Note: the PDK is modified. The flow below ran on ASAP7 with modified .lib files, in which the cells' delays, pin capacitances and power were randomly rescaled. The results are therefore not those of the original ASAP7. The other PDK files (.lef, .gds, wire RC) are unchanged.

--- src/rtl/add8_wide_seq.sv ---
// Byte-serial wide adder sequencer around a shared 8-bit registered adder (1-cycle latency).
// Optional subtract mode: define ADD8_WIDE_SEQ_SUB_EN to add the in_sub port.
module add8_wide_seq #(
  parameter int NBYTES = 4,
  localparam int W = 8 * NBYTES
) (
  input  logic         clk_100M,
  input  logic         rst,
  input  logic         in_valid,
  output logic         in_ready,
  input  logic [W-1:0] in_a,
  input  logic [W-1:0] in_b,
  input  logic         in_cin,
`ifdef ADD8_WIDE_SEQ_SUB_EN
  input  logic         in_sub,
`endif
  output logic         add_cin,
  output logic [7:0]   add_cina,
  output logic [7:0]   add_cinb,
  input  logic [7:0]   add_sum,
  input  logic         add_cout,
  output logic         out_valid,
  input  logic         out_ready,
  output logic [W-1:0] out_sum,
  output logic         out_cout
);

  localparam int IW = (NBYTES > 1) ? $clog2(NBYTES) : 1;

  typedef enum logic [1:0] {S_IDLE, S_ISSUE, S_CAPTURE, S_DONE} state_t;

  state_t          state_q, state_d;
  logic [W-1:0]    a_q, a_d, b_q, b_d, acc_q, acc_d, sum_q, sum_d;
  logic [IW-1:0]   idx_q, idx_d, nidx;
  logic            carry_q, carry_d, cout_q, cout_d;
  logic            in_ready_q, in_ready_d, out_valid_q, out_valid_d;
  logic            add_cin_q, add_cin_d;
  logic [7:0]      add_cina_q, add_cina_d, add_cinb_q, add_cinb_d;
  logic [W-1:0]    b_in;
  logic            cin_in;

  // Subtraction is a + ~b + 1; inverting b once at acceptance covers every slice.
`ifdef ADD8_WIDE_SEQ_SUB_EN
  assign b_in   = in_sub ? ~in_b : in_b;
  assign cin_in = in_sub ? 1'b1 : in_cin;
`else
  assign b_in   = in_b;
  assign cin_in = in_cin;
`endif

  always_comb begin
    state_d     = state_q;
    a_d         = a_q;
    b_d         = b_q;
    acc_d       = acc_q;
    sum_d       = sum_q;
    idx_d       = idx_q;
    carry_d     = carry_q;
    cout_d      = cout_q;
    in_ready_d  = in_ready_q;
    out_valid_d = out_valid_q;
    add_cin_d   = 1'b0;
    add_cina_d  = 8'h00;
    add_cinb_d  = 8'h00;
    nidx        = idx_q + 1'b1;
    case (state_q)
      S_IDLE: begin
        if (in_valid && in_ready_q) begin
          a_d        = in_a;
          b_d        = b_in;
          carry_d    = cin_in;
          idx_d      = '0;
          in_ready_d = 1'b0;
          // Adder inputs are registered on entry to ISSUE so the adder sees them during ISSUE.
          add_cina_d = in_a[7:0];
          add_cinb_d = b_in[7:0];
          add_cin_d  = cin_in;
          state_d    = S_ISSUE;
        end
      end
      S_ISSUE: state_d = S_CAPTURE;
      S_CAPTURE: begin
        acc_d[8*idx_q +: 8] = add_sum;
        carry_d = add_cout;
        if (idx_q == IW'(NBYTES - 1)) begin
          sum_d       = acc_d;
          cout_d      = add_cout;
          out_valid_d = 1'b1;
          state_d     = S_DONE;
        end else begin
          idx_d      = nidx;
          add_cina_d = a_q[8*nidx +: 8];
          add_cinb_d = b_q[8*nidx +: 8];
          add_cin_d  = add_cout;
          state_d    = S_ISSUE;
        end
      end
      S_DONE: begin
        if (out_ready) begin
          out_valid_d = 1'b0;
          in_ready_d  = 1'b1;
          state_d     = S_IDLE;
        end
      end
      default: state_d = S_IDLE;
    endcase
  end

  always_ff @(posedge clk_100M) begin
    if (rst) begin
      state_q     <= S_IDLE;
      a_q         <= '0;
      b_q         <= '0;
      acc_q       <= '0;
      sum_q       <= '0;
      idx_q       <= '0;
      carry_q     <= 1'b0;
      cout_q      <= 1'b0;
      in_ready_q  <= 1'b1;
      out_valid_q <= 1'b0;
      add_cin_q   <= 1'b0;
      add_cina_q  <= 8'h00;
      add_cinb_q  <= 8'h00;
    end else begin
      state_q     <= state_d;
      a_q         <= a_d;
      b_q         <= b_d;
      acc_q       <= acc_d;
      sum_q       <= sum_d;
      idx_q       <= idx_d;
      carry_q     <= carry_d;
      cout_q      <= cout_d;
      in_ready_q  <= in_ready_d;
      out_valid_q <= out_valid_d;
      add_cin_q   <= add_cin_d;
      add_cina_q  <= add_cina_d;
      add_cinb_q  <= add_cinb_d;
    end
  end

  assign in_ready  = in_ready_q;
  assign out_valid = out_valid_q;
  assign out_sum   = sum_q;
  assign out_cout  = cout_q;
  assign add_cin   = add_cin_q;
  assign add_cina  = add_cina_q;
  assign add_cinb  = add_cinb_q;

endmodule

--- config.mk ---
export PLATFORM = asap7
export DESIGN_NAME = add8_wide_seq
export DESIGN_NICKNAME = d
export VERILOG_FILES = /design/src/rtl/add8_wide_seq.sv
export SDC_FILE = /design/constraint.sdc
export NUM_CORES = 1
export LEC_CHECK = 0
export BUFFER_PORTS_ARGS = -buffer_cell BUFx2_ASAP7_75t_R
export CORE_ASPECT_RATIO = 2
export CORE_MARGIN = 3
export CORE_UTILIZATION = 35
export CORNER = TC
export DETAILED_ROUTE_END_ITERATION = 16
export GPL_TIMING_DRIVEN = 0
export PLACE_DENSITY = 0.61
export SLEW_MARGIN = 20
export SYNTH_ARGS = -nofsm -noshare
export SYNTH_HDL_FRONTEND = slang
export SYNTH_SLANG_ARGS = --single-unit
export TC_NLDM_LIB_FILES = /design/modified/asap7sc7p5t_AO_RVT_TT_nldm_211120.lib /design/modified/asap7sc7p5t_INVBUF_RVT_TT_nldm_220122.lib /design/modified/asap7sc7p5t_OA_RVT_TT_nldm_211120.lib /design/modified/asap7sc7p5t_SIMPLE_RVT_TT_nldm_211120.lib /design/modified/asap7sc7p5t_SEQ_RVT_TT_nldm_220123.lib
--- constraint.sdc ---
# times in ps, capacitances in fF
create_clock -name clk_100M -period 450 [get_ports clk_100M]
set_input_delay 0 -clock clk_100M [delete_from_list [all_inputs] [get_ports clk_100M]]
set_output_delay 0 -clock clk_100M [all_outputs]
set_load 2 [all_outputs]
--- asap7_excerpts/config.mk ---
# From asap7/config.mk (excerpt)
# A value set with ?= is a default, which the design's own settings replace.
export DONT_USE_CELLS          = *x1p*_ASAP7* *xp*_ASAP7*
export DONT_USE_CELLS          += SDF* ICG*
export IO_PLACER_H             ?= M4
export IO_PLACER_V             ?= M5
export MIN_ROUTING_LAYER       ?= M2
export MIN_CLK_ROUTING_LAYER   ?= M4
export MAX_ROUTING_LAYER       ?= M7
--- asap7_excerpts/tech.lef ---
# From asap7/lef/asap7_tech_1x_201209.lef (excerpt)
LAYER M1
  TYPE ROUTING ;
  DIRECTION VERTICAL ;
  PITCH 0.036 ;
  WIDTH 0.018 ;
END M1
LAYER M2
  TYPE ROUTING ;
  DIRECTION HORIZONTAL ;
  WIDTH 0.018 ;
  PITCH 0.045 0.036 ;
END M2
LAYER M3
  TYPE ROUTING ;
  DIRECTION VERTICAL ;
  PITCH 0.036 ;
  WIDTH 0.018 ;
END M3
LAYER M4
  TYPE ROUTING ;
  DIRECTION HORIZONTAL ;
  PITCH 0.048 ;
  WIDTH 0.024 ;
END M4
LAYER M5
  TYPE ROUTING ;
  DIRECTION VERTICAL ;
  PITCH 0.048 ;
  WIDTH 0.024 ;
END M5
LAYER M6
  TYPE ROUTING ;
  DIRECTION HORIZONTAL ;
  PITCH 0.064 ;
  WIDTH 0.032 ;
END M6
LAYER M7
  TYPE ROUTING ;
  DIRECTION VERTICAL ;
  PITCH 0.064 ;
  WIDTH 0.032 ;
  TYPE ROUTING ;
  DIRECTION VERTICAL ;
END M7
# From asap7/lef/asap7sc7p5t_28_R_1x_220121a.lef (excerpt)
SITE asap7sc7p5t
  CLASS CORE ;
  SIZE 0.054 BY 0.270 ;
END asap7sc7p5t
--- asap7_excerpts/setRC.tcl ---
# From asap7/setRC.tcl (excerpt)
# kohm/um and fF/um, for estimates until the routed wires are extracted.
set_layer_rc -layer M2 -resistance 4.62311E-02 -capacitance 1.84542E-01
set_layer_rc -layer M3 -resistance 3.63251E-02 -capacitance 1.53955E-01
set_layer_rc -layer M4 -resistance 2.03083E-02 -capacitance 1.89434E-01
set_layer_rc -layer M5 -resistance 1.93005E-02 -capacitance 1.71593E-01
set_layer_rc -layer M6 -resistance 1.18619E-02 -capacitance 1.76146E-01
set_layer_rc -layer M7 -resistance 1.25311E-02 -capacitance 1.47030E-01
set_wire_rc -signal -resistance 3.23151E-02 -capacitance 1.73323E-01
set_wire_rc -clock -resistance 5.13971E-02 -capacitance 1.44549E-01
--- asap7_excerpts/modified/cells.lib ---
/* modified .lib (not the original values) */
/* An excerpt, not the whole library; the values are the modified ones that the flow read. Cells:
   for some kinds of gate, the type with the most instances after synthesis. It also covers part of
   the worst setup path after layout. Delay tables are given for some arcs of that path, cut to the
   rows and columns near its slews and loads. Further tables are examples, with their first few
   index points only. All files have the units and conditions of the first. Everything else is left
   out. */
/* /design/modified/asap7sc7p5t_AO_RVT_TT_nldm_211120.lib (modified) */
library (asap7sc7p5t_AO_RVT_TT_nldm_211120) {
  delay_model : table_lookup;
  capacitive_load_unit (1,ff);
  leakage_power_unit : "1pW";
  time_unit : "1ps";
  voltage_unit : "1V";
  nom_voltage : 0.7;
  lu_table_template (delay_template_7x7_x1) {
    variable_1 : input_net_transition;
    variable_2 : total_output_net_capacitance;
  }
  cell (AO32x1_ASAP7_75t_R) {
    area : 0.11664;
    leakage_power () {
      value : 184.369;
    }
    pin (Y) {
      direction : output;
      function : "(A1 * A2 * A3) + (B1 * B2)";
      timing () {
        related_pin : "A1";
        timing_sense : positive_unate;
        timing_type : combinational;
        cell_rise (delay_template_7x7_x1) {
          index_1 ("5, 10");
          index_2 ("0.72, 1.44");
          values ( \
            "32.8524, 38.3011", \
            "34.7724, 40.3008" \
          );
        }
      }
    }
    pin (A1) {
      direction : input;
      capacitance : 0.718431;
      rise_capacitance : 0.712871;
      fall_capacitance : 0.718431;
    }
    pin (A2) {
      direction : input;
      capacitance : 0.596127;
      rise_capacitance : 0.596127;
      fall_capacitance : 0.59085;
    }
    pin (A3) {
      direction : input;
      capacitance : 0.665418;
      rise_capacitance : 0.665418;
      fall_capacitance : 0.659303;
    }
    pin (B1) {
      direction : input;
      capacitance : 0.633563;
      rise_capacitance : 0.633563;
      fall_capacitance : 0.633543;
    }
    pin (B2) {
      direction : input;
      capacitance : 0.57362;
      rise_capacitance : 0.57362;
      fall_capacitance : 0.565528;
    }
  }
}
/* /design/modified/asap7sc7p5t_INVBUF_RVT_TT_nldm_220122.lib (modified) */
library (asap7sc7p5t_INVBUF_RVT_TT_nldm_211120) {
  lu_table_template (delay_template_7x7_x1) {
    variable_1 : input_net_transition;
    variable_2 : total_output_net_capacitance;
  }
  cell (BUFx2_ASAP7_75t_R) {
    area : 0.0729;
    leakage_power () {
      value : 118.691;
    }
    pin (Y) {
      direction : output;
      function : "A";
    }
    pin (A) {
      direction : input;
      capacitance : 0.59305;
      rise_capacitance : 0.59305;
      fall_capacitance : 0.592995;
    }
  }
  cell (BUFx4f_ASAP7_75t_R) {
    area : 0.11664;
    pin (Y) {
      direction : output;
      function : "A";
      timing () {
        related_pin : "A";
        timing_sense : positive_unate;
        timing_type : combinational;
        cell_fall (delay_template_7x7_x1) {
          index_1 ("10, 20, 40");
          index_2 ("11.52, 23.04");
          values ( \
            "41.5547, 56.1888", \
            "47.0342, 61.5973", \
            "56.76, 71.4387" \
          );
        }
      }
    }
    pin (A) {
      direction : input;
      capacitance : 1.11465;
      rise_capacitance : 1.11465;
      fall_capacitance : 1.11416;
    }
  }
  cell (BUFx6f_ASAP7_75t_R) {
    area : 0.1458;
    pin (Y) {
      direction : output;
      function : "A";
      timing () {
        related_pin : "A";
        timing_sense : positive_unate;
        timing_type : combinational;
        cell_rise (delay_template_7x7_x1) {
          index_1 ("20, 40");
          index_2 ("2.88, 5.76, 11.52");
          values ( \
            "29.7855, 33.4196, 39.8234", \
            "37.3126, 41.058, 47.5321" \
          );
        }
      }
    }
    pin (A) {
      direction : input;
      capacitance : 1.33519;
      rise_capacitance : 1.33388;
      fall_capacitance : 1.33519;
    }
  }
  cell (INVx1_ASAP7_75t_R) {
    area : 0.04374;
    leakage_power () {
      value : 64.9717;
    }
    pin (Y) {
      direction : output;
      function : "!A";
    }
    pin (A) {
      direction : input;
      capacitance : 0.917493;
      rise_capacitance : 0.917493;
      fall_capacitance : 0.917078;
    }
  }
  cell (INVx2_ASAP7_75t_R) {
    area : 0.05832;
    pin (Y) {
      direction : output;
      function : "!A";
      timing () {
        related_pin : "A";
        timing_sense : negative_unate;
        timing_type : combinational;
        cell_fall (delay_template_7x7_x1) {
          index_1 ("10, 20, 40, 80");
          index_2 ("5.76, 11.52, 23.04");
          values ( \
            "13.4936, 22.212, 39.5377", \
            "16.8392, 25.5091, 42.9122", \
            "22.5353, 32.3297, 49.6549", \
            "30.3557, 43.4961, 63.1495" \
          );
        }
      }
    }
    pin (A) {
      direction : input;
      capacitance : 1.76536;
      rise_capacitance : 1.76536;
      fall_capacitance : 1.76358;
    }
  }
}
/* /design/modified/asap7sc7p5t_OA_RVT_TT_nldm_211120.lib (modified) */
library (asap7sc7p5t_OA_RVT_TT_nldm_211120) {
  lu_table_template (delay_template_7x7_x1) {
    variable_1 : input_net_transition;
    variable_2 : total_output_net_capacitance;
  }
  power_lut_template (power_template_7x7_x1) {
    variable_1 : input_transition_time;
    variable_2 : total_output_net_capacitance;
  }
  cell (OA211x2_ASAP7_75t_R) {
    area : 0.11664;
    leakage_power () {
      value : 236.085;
    }
    pin (Y) {
      direction : output;
      function : "(A1 * B * C) + (A2 * B * C)";
      internal_power () {
        related_pin : "C";
        when : "(!A1 * A2 * B)";
        rise_power (power_template_7x7_x1) {
          index_1 ("5, 10");
          index_2 ("1.44, 2.88");
          values ( \
            "0.275501, 0.28455", \
            "0.272615, 0.281869" \
          );
        }
      }
    }
    pin (A1) {
      direction : input;
      capacitance : 0.561306;
      rise_capacitance : 0.555591;
      fall_capacitance : 0.561306;
    }
    pin (A2) {
      direction : input;
      capacitance : 0.594444;
      rise_capacitance : 0.594149;
      fall_capacitance : 0.594444;
    }
    pin (B) {
      direction : input;
      capacitance : 0.452884;
      rise_capacitance : 0.452884;
      fall_capacitance : 0.445681;
    }
    pin (C) {
      direction : input;
      capacitance : 0.465122;
      rise_capacitance : 0.465122;
      fall_capacitance : 0.455234;
    }
  }
  cell (OA21x2_ASAP7_75t_R) {
    area : 0.10206;
    pin (Y) {
      direction : output;
      function : "(A1 * B) + (A2 * B)";
      timing () {
        related_pin : "A2";
        timing_sense : positive_unate;
        timing_type : combinational;
        cell_rise (delay_template_7x7_x1) {
          index_1 ("5, 10, 20, 40");
          index_2 ("1.44, 2.88");
          values ( \
            "23.9718, 28.2687", \
            "25.6919, 29.9903", \
            "29.3454, 33.683", \
            "35.6357, 40.0328" \
          );
        }
      }
    }
    pin (A1) {
      direction : input;
      capacitance : 0.637887;
      rise_capacitance : 0.629217;
      fall_capacitance : 0.637887;
    }
    pin (A2) {
      direction : input;
      capacitance : 0.672625;
      rise_capacitance : 0.671513;
      fall_capacitance : 0.672625;
    }
    pin (B) {
      direction : input;
      capacitance : 0.658552;
      rise_capacitance : 0.658552;
      fall_capacitance : 0.649878;
    }
  }
}
/* /design/modified/asap7sc7p5t_SIMPLE_RVT_TT_nldm_211120.lib (modified) */
library (asap7sc7p5t_SIMPLE_RVT_TT_nldm_211120) {
  lu_table_template (delay_template_7x7_x1) {
    variable_1 : input_net_transition;
    variable_2 : total_output_net_capacitance;
  }
  power_lut_template (power_template_7x7_x1) {
    variable_1 : input_transition_time;
    variable_2 : total_output_net_capacitance;
  }
  cell (AND2x2_ASAP7_75t_R) {
    area : 0.08748;
    leakage_power () {
      value : 226.177;
    }
    pin (Y) {
      direction : output;
      function : "(A * B)";
      timing () {
        related_pin : "A";
        timing_sense : positive_unate;
        timing_type : combinational;
        cell_rise (delay_template_7x7_x1) {
          index_1 ("5, 10, 20");
          index_2 ("1.44, 2.88");
          values ( \
            "19.8178, 23.4722", \
            "21.0531, 24.6965", \
            "23.4076, 27.0447" \
          );
        }
      }
    }
    pin (A) {
      direction : input;
      capacitance : 0.599324;
      rise_capacitance : 0.599324;
      fall_capacitance : 0.582928;
    }
    pin (B) {
      direction : input;
      capacitance : 0.652639;
      rise_capacitance : 0.652271;
      fall_capacitance : 0.652639;
    }
  }
  cell (NAND2x1_ASAP7_75t_R) {
    area : 0.08748;
    leakage_power () {
      value : 95.7973;
    }
    pin (Y) {
      direction : output;
      function : "(!A) + (!B)";
      timing () {
        related_pin : "A";
        timing_sense : negative_unate;
        timing_type : combinational;
        cell_rise (delay_template_7x7_x1) {
          index_1 ("5, 10");
          index_2 ("0.72, 1.44, 2.88");
          values ( \
            "12.6601, 16.2764, 23.3298", \
            "14.7528, 18.4879, 25.5178" \
          );
        }
      }
      internal_power () {
        related_pin : "B";
        rise_power (power_template_7x7_x1) {
          index_1 ("5, 10");
          index_2 ("0.72, 1.44");
          values ( \
            "0.205529, 0.213704", \
            "0.197443, 0.203849" \
          );
        }
      }
    }
    pin (A) {
      direction : input;
      capacitance : 1.26743;
      rise_capacitance : 1.26743;
      fall_capacitance : 1.22108;
    }
    pin (B) {
      direction : input;
      capacitance : 1.26762;
      rise_capacitance : 1.26572;
      fall_capacitance : 1.26762;
    }
  }
  cell (NOR2x1_ASAP7_75t_R) {
    area : 0.08748;
    leakage_power () {
      value : 84.5247;
    }
    pin (Y) {
      direction : output;
      function : "(!A * !B)";
      timing () {
        related_pin : "A";
        timing_sense : negative_unate;
        timing_type : combinational;
        cell_rise (delay_template_7x7_x1) {
          index_1 ("5, 10");
          index_2 ("0.72, 1.44, 2.88");
          values ( \
            "11.2054, 14.5927, 21.2658", \
            "13.0207, 16.4348, 23.1426" \
          );
        }
      }
    }
    pin (A) {
      direction : input;
      capacitance : 1.02139;
      rise_capacitance : 0.983018;
      fall_capacitance : 1.02139;
    }
    pin (B) {
      direction : input;
      capacitance : 1.03752;
      rise_capacitance : 1.03752;
      fall_capacitance : 1.035;
    }
  }
  cell (OR3x1_ASAP7_75t_R) {
    area : 0.08748;
    leakage_power () {
      value : 129.41;
    }
    pin (Y) {
      direction : output;
      function : "(A) + (B) + (C)";
    }
    pin (A) {
      direction : input;
      capacitance : 0.621084;
      rise_capacitance : 0.621084;
      fall_capacitance : 0.618883;
    }
    pin (B) {
      direction : input;
      capacitance : 0.580715;
      rise_capacitance : 0.56883;
      fall_capacitance : 0.580715;
    }
    pin (C) {
      direction : input;
      capacitance : 0.581015;
      rise_capacitance : 0.568022;
      fall_capacitance : 0.581015;
    }
  }
  cell (OR4x1_ASAP7_75t_R) {
    area : 0.10206;
    pin (Y) {
      direction : output;
      function : "(A) + (B) + (C) + (D)";
      timing () {
        related_pin : "C";
        timing_sense : positive_unate;
        timing_type : combinational;
        cell_fall (delay_template_7x7_x1) {
          index_1 ("20, 40, 80");
          index_2 ("0.72, 1.44");
          values ( \
            "51.9281, 57.3624", \
            "57.0597, 62.4765", \
            "65.0433, 70.702" \
          );
        }
      }
    }
    pin (A) {
      direction : input;
      capacitance : 0.625984;
      rise_capacitance : 0.625984;
      fall_capacitance : 0.622123;
    }
    pin (B) {
      direction : input;
      capacitance : 0.579448;
      rise_capacitance : 0.568128;
      fall_capacitance : 0.579448;
    }
    pin (C) {
      direction : input;
      capacitance : 0.575166;
      rise_capacitance : 0.56388;
      fall_capacitance : 0.575166;
    }
    pin (D) {
      direction : input;
      capacitance : 0.595594;
      rise_capacitance : 0.582532;
      fall_capacitance : 0.595594;
    }
  }
}
/* /design/modified/asap7sc7p5t_SEQ_RVT_TT_nldm_220123.lib (modified) */
library (asap7sc7p5t_SEQ_RVT_TT_nldm_220123) {
  lu_table_template (delay_template_7x7) {
    variable_1 : input_net_transition;
    variable_2 : total_output_net_capacitance;
  }
  power_lut_template (passive_power_template_7x1) {
    variable_1 : input_transition_time;
  }
  cell (DFFHQNx1_ASAP7_75t_R) {
    area : 0.2916;
    leakage_power () {
      value : 411.229;
    }
    pin (QN) {
      direction : output;
      function : "IQN";
      timing () {
        related_pin : "CLK";
        timing_sense : non_unate;
        timing_type : rising_edge;
        cell_rise (delay_template_7x7) {
          index_1 ("20, 40, 80");
          index_2 ("0.72, 1.44, 2.88");
          values ( \
            "77.8044, 85.1241, 97.0299", \
            "85.9056, 93.2286, 105.143", \
            "97.0761, 104.371, 116.292" \
          );
        }
      }
    }
    pin (CLK) {
      direction : input;
      capacitance : 0.583925;
      rise_capacitance : 0.583594;
      fall_capacitance : 0.583925;
      internal_power () {
        when : "(!D * !QN)";
        fall_power (passive_power_template_7x1) {
          index_1 ("5, 10, 20");
          values ( \
            "0.964046, 0.95828, 0.94837" \
          );
        }
      }
    }
    pin (D) {
      direction : input;
      capacitance : 0.687351;
      rise_capacitance : 0.687351;
      fall_capacitance : 0.683518;
    }
    ff (IQN,IQNN) {
      clocked_on : "CLK";
      next_state : "!D";
    }
  }
}
# results with the modified .lib
# Word-level counts from Yosys, hierarchy flattened
# Index checks and enable logic that the tools add are counted.
word_totals:
  register_bits: 152
  input_bits: 78
  output_inout_bits: 52
  elab_cells: 60
classes:
  add_sub_neg: 2
  eq_ne: 8
  n_shift: 4
  mux: 23
  reduce_logical: 11
op_table:
  columns: ["cell", "count"]
  rows:
  - ["indexed part select 32 x 6 -> 8 bit", 2]
  - ["negator 5 -> 34 bit", 1]
  - ["variable shift 8 x 34 -> 32 bit, first input constant", 1]
  - ["indexed part select 8 x 34 -> 32 bit", 1]
  - ["bitwise mux 32 bit", 1]
  - ["2-to-1 mux 8 bit", 4]
  - ["one-hot mux 8 bit (2 select lines)", 2]
  - ["2-to-1 mux 2 bit", 5]
  - ["AND reduction 3 bit", 3]
  - ["!= test 2 bit, second input constant", 4]
  - ["one-hot mux 2 bit (4 select lines)", 1]
  - ["equality test 2 bit, second input constant", 3]
  - ["2-to-1 mux 1 bit", 6]
  - ["one-hot mux 1 bit (2 select lines)", 3]
  - ["AND reduction 2 bit", 3]
  - ["nonzero test 2 bit", 3]
  - ["one-hot mux 2 bit (2 select lines)", 1]
  - ["adder 2 x 1 -> 2 bit, second input constant", 1]
  - ["equality test 2 x 1 -> 1 bit, second input constant", 1]
  - ["zero test 2 bit", 1]
  - ["logical AND 1 bit", 1]

# Longest topological paths before layout
logic_depth:
  word_depth: 4
  ltp_mapped: 7
  mapped_depth_nobuf: 4

# Worst setup path before layout
# OpenSTA, ideal clock, no wires.
synth_path:
  path_type: "register to register"
  from: "register state_q[0]"
  to: "register a_q[15]"
  setup_time_ps: 30.8
  arrival_time_ps: 331.7
  required_ps: 419.2
  slack_ps: 87.5
  stages_incl_launch_ff: 8
  n_path_buf: 3
  synth_period_minus_slack_ps: 362.5
  cell_sequence: "DFFHQNx1 -> BUFx6f -> NAND2x1 -> OR3x2 -> BUFx12f -> BUFx12f -> NAND2x1 -> OA211x2"
synth_between:
  elab_chain_cells: 2
synth_rtl:
  columns: ["item", "line", "text"]
  rows:
  - ["start, declared", "32", "state_t state_q, state_d;"]
  - ["start signal, assigned", "125", "state_q <= state_d;"]
  - ["zero test 2 bit", "66", "case (state_q)"]
  - ["AND reduction 2 bit (no source line)", null, null]
  - ["end signal, assigned", "112", "a_q <= '0;"]
  - ["end signal, assigned", "126", "a_q <= a_d;"]
  - ["end, declared", "33", "logic [W-1:0] a_q, a_d, b_q, b_d, acc_q, acc_d, sum_q, sum_d;"]
# No other way between the ends.
# A chain may end at the register's enable or synchronous reset.

# Worst setup path after layout
layout_path:
  from: "register state_q[0]"
  to: "register add_cinb_q[7], in the netlist add_cinb[7]"
layout_between:
  elab_chain_cells: 2
  word_cells_on_any_way: 3
  classes_between: "1 x eq/ne; 1 x mux; 1 x reduce/logical"
layout_rtl:
  columns: ["item", "line", "text"]
  rows:
  - ["equality test 2 bit / zero test 2 bit (equally long branches)", "66", null]
  - ["one-hot mux 8 bit (2 select lines) (*)", "66", null]
  - ["end signal, assigned", "137", "add_cinb_q <= add_cinb_d;"]
  - ["end, declared", "38", "logic [7:0] add_cina_q, add_cina_d, add_cinb_q, add_cinb_d;"]
# Mark *: on every way between the ends. The rest lies on a longest branch, timed or not.

# Use of the excerpt's cells after synthesis
synth_cells_by_type:
  columns: ["cell", "count", "area_um2"]
  rows:
  - ["NAND2x1", 133, 11.635]
  - ["DFFHQNx1", 128, 37.325]
  - ["OA211x2", 99, 11.547]
  - ["INVx1", 66, 2.887]
  - ["BUFx2", 25, 1.822]
  - ["OA21x2", 19, 1.939]
  - ["NOR2x1", 16, 1.400]
  - ["AO32x1", 15, 1.750]
  - ["OR3x1", 11, 0.962]
  - ["BUFx6f", 7, 1.021]
  - ["BUFx4f", 7, 0.816]
  - ["AND2x2", 4, 0.350]
  - ["INVx2", 3, 0.175]
  - ["OR4x1", 2, 0.204]
  - ["types not in the excerpt (9)", 42, 5.176]
  - ["all cells", 577, 79.009]

# Slew, load and delay along the final worst setup path
# Loads are pin plus wire capacitance. Wire resistance can move a delay away from a plain table lookup.
layout_launch:
  path_type: "register to register"
  launch_clock_arrival_ps: 139.4
layout_arcs:
  columns: ["cell", "pins", "edge_in_out", "wire_delay_in_ps", "in_slew_ps", "fanout", "load_cap_fF", "cell_delay_ps"]
  rows:
  - ["DFFHQNx1", "CLK -> QN", "rise -> rise", 0.0, 25.6, 1, 1.35, 86.4]
  - ["BUFx6f", "A -> Y", "rise -> rise", 0.0, 35.5, 9, 9.55, 42.9]
  - ["INVx2", "A -> Y", "rise -> fall", 1.7, 30.2, 8, 6.19, 20.2]
  - ["OR4x1", "C -> Y", "fall -> fall", 0.4, 25.6, 1, 0.81, 54.0]
  - ["BUFx3", "A -> Y", "fall -> fall", 0.1, 20.4, 5, 5.68, 42.0]
  - ["BUFx4f", "A -> Y", "fall -> fall", 0.3, 26.8, 10, 15.32, 54.2]
  - ["OAI22x1", "B1 -> Y", "fall -> rise", 1.5, 49.2, 1, 0.66, 24.6]
  - ["BUFx2", "A -> Y", "rise -> rise", 0.0, 32.9, 1, 0.75, 36.3]
  - ["OA21x2", "A2 -> Y", "rise -> rise", 0.1, 12.8, 1, 0.74, 24.6]
  - ["BUFx2", "A -> Y", "rise -> rise", 0.1, 11.4, 1, 0.85, 27.2]
layout_capture:
  arrival_time_ps: 556.1
  required_ps: 570.0
  slack_ps: 13.9

# results with the modified .lib
==> impl_metrics.yaml <==
logic_synthesis:
  ys.flop_type: "DFFHQNx1"
  yosysUniqueCellTypes: 23
  synth_top_area_share_pct: 47.2
  synth_area_leader_cell: "DFFHQNx1"
  netlist_area_sq_um: 79.0
  yosysMostFrequentCell: "NAND2x1"
  synth_seq_area_share_pct: 47.2
  synthesis.nets: 655
  async_reset_ff_share_pct: 0
  avgSynthCellArea_sq_um: 0.137
  ys_warn_count: 1
  synth_common_cells: "NAND2x1, DFFHQNx1, OA211x2, INVx1, BUFx2"
  yosys-top-cells-area: "DFFHQNx1, NAND2x1, OA211x2"
  synthCells: 577
  ys_ff_latch: 128
floorplanning:
  ios: 130
  die_h_microns: 27.2
  rows: 77
  fp.dieW_microns: 16.6
  fp.dieArea_sq_um: 453
  core-area_sq_um: 220
  start_util_pct: 35.9
global_routing:
  grtUsageTotal_pct: 5.97
  grt_pass1_vias: 6254
  grt_max_degree: 17
  grt_pass1_wl_microns: 3390
  overflow: 0
clock_network:
  numCtsBuffers: 17
  postCtsSetupRepairBufs: 0
  clk_latency_ps: 141
  clkTransAtPathRegs_ps: 26
  holdBufCountCts: 179
  htree_levels: 4
  cts-resized-gates: 0
  cts_buffer_depth: 2
  cts_root_buf: "BUFx4"
  cts.sinks: 128
  cts_tree: "built"
route:
  remaining_drc_errors: 0
  drt_iter0_drc: 138
  vias: 6977
  firstDrtPassIters: 4
  wl_per_cell_microns: 2.00
  wl_microns: 2430
  via_per_inst: 5.72
  drtAntennaViolNets: 0
power_and_ir_drop:
  p_leak_nw: 147
  p_per_area_mw_per_mm2: 10100
  ir_drop_uv: 7490
sta:
  grt_setup_unrepaired: "false"
  report.final.slew_viol_count: 0
  finalCritPeriodShare_pct: 96.9
  setup_violations: 0
  slew_headroom_pct: 64.3
  tightestPinTransition_ps: 114
  hold_violations: 0
  fmax_mhz: 2290
  finalClockSkew_ps: 8.40
  fin_crit_ps: 436
  setup_tns_ps: 0
placed_design:
  dpl.hpwl_microns: 1770
  routabilityCongestion: 0.532
  dp_cells: 859
  port_buffers: 128
critical_path:
  critical_path.startpoint: "state_q[0]$_SDFFE_PP0P_"
  arrival_ps: 556
  startpoint_type: "flip-flop"
  critical_path_class: "flip-flop to flip-flop"
  worstPathMaxFanout: 10
  r2r_start: "state_q[0]$_SDFFE_PP0P_"
  crit_required_ps: 570
  crit_path_end_kind: "flip-flop"
final_layout:
  final_cells: 1220
  antenna_cells: 0
  finalNetCount: 1131
  area_growth_pct: 53.9
  drive_gt1_share_pct: 62.9
  fillers: 1101
worst_hold_path:
  min-delay-start: "rst"
  hp-class: "input pin to flip-flop"
flow_run:
  maxCapViolCount: 0
run_status:
  status: "completed"
## power breakdown
part | total, mW | switching [mW] | internal [mW]
sequential | 0.621 | 0.0164 | 0.604
combinational | 0.195 | 0.0715 | 0.124
clock | 0.412 | 0.173 | 0.240
total | 1.23 | 0.261 | 0.968
## placed cells by master, fill, tap and decap left out
master,count
AND3x1,4
OAI22x1,2
OR3x2,1
AO32x1,15
BUFx4,1
OA21x2,19
AND2x2,4
BUFx10,16
NOR2x1,16
DFFHQNx1,128
BUFx2,483
BUFx12f,6
BUFx16f,1
NAND2x1,133
AND4x1,2
OR4x1,2
INVx2,7
AOI21x1,10
INVx5,1
INVx4,3
INVx3,4
BUFx6f,7
OR2x2,4
INVx1,66
BUFx4f,8
AO21x1,6
BUFx3,7
OR3x1,11
OA211x2,99
## state kept, by name (all words and copies together) (netlist names), 2 cells and up
signal    count
a_q          24
idx_q         2
state_q       2
add_cinb      8
out_sum      32
b_q          24
acc_q        24
add_cina      8
## critical path, stage by stage (launching register included)
cell and delay [ps]:
DFFHQNx1 86, BUFx6f 43, INVx2 20, OR4x1 54, BUFx3 42, BUFx4f 54
OAI22x1 25, BUFx2 36, OA21x2 25, BUFx2 27
## through the flow
stage	setup slack, ps	util [%]	hold slack [ps]	area, sq um	power (mW)
5_1_grt	6.23	55.3	-0.479	122	1.25
2_1_floorplan	87.5	-	18.7	79.0	0.741
3_5_place_dp	57.7	42.2	46.5	92.8	0.773
3_3_place_gp	60.3	42.2	46.4	92.8	0.771
6_report	13.9	55.3	3.58	122	1.23
4_1_cts	17.5	50.3	-89.6	111	1.20
## layout make-up
type	instances	area, sq um	area share, %
sequential	128	37.3	30.7
timing repair buffer	457	33.3	27.4
multi-input combinational	328	32.8	27.0
buffer	52	5.85	4.81
tap	154	4.49	3.69
clock buffer	20	3.88	3.19
inverter	69	3.06	2.52
clock inverter	12	0.889	0.732
## routing by layer
layer | routed length (microns) | global-route usage (%) | part of all wire (%)
M2 | 804 | 10.1 | 33
M3 | 1260 | 12.7 | 52
M4 | 272 | 3.80 | 11
M5 | 97 | 2.55 | 4.0
M6 | 0 | 0 | 0
M7 | 0 | 0 | 0
## logic make-up after synthesis
logic type      Yosys count  share of synthesized area [%]
buf+inv                 121                           11.3
simple gates            177                           19.7
flops                   128                           47.2
compound gates          151                           21.8
## final timing paths
path / to / slack [ps] / depth (start not counted)
max: add_cinb[7]$_SDFF_PP0_ / 14 / 9
min: state_q[0]$_SDFFE_PP0P_ / 4 / 6
min reg2reg: out_sum[15]$_SDFFE_PP0P_ / 104 / 2
max reg2reg: add_cinb[7]$_SDFF_PP0_ / 14 / 9
(Power assumes the default switching activity.)
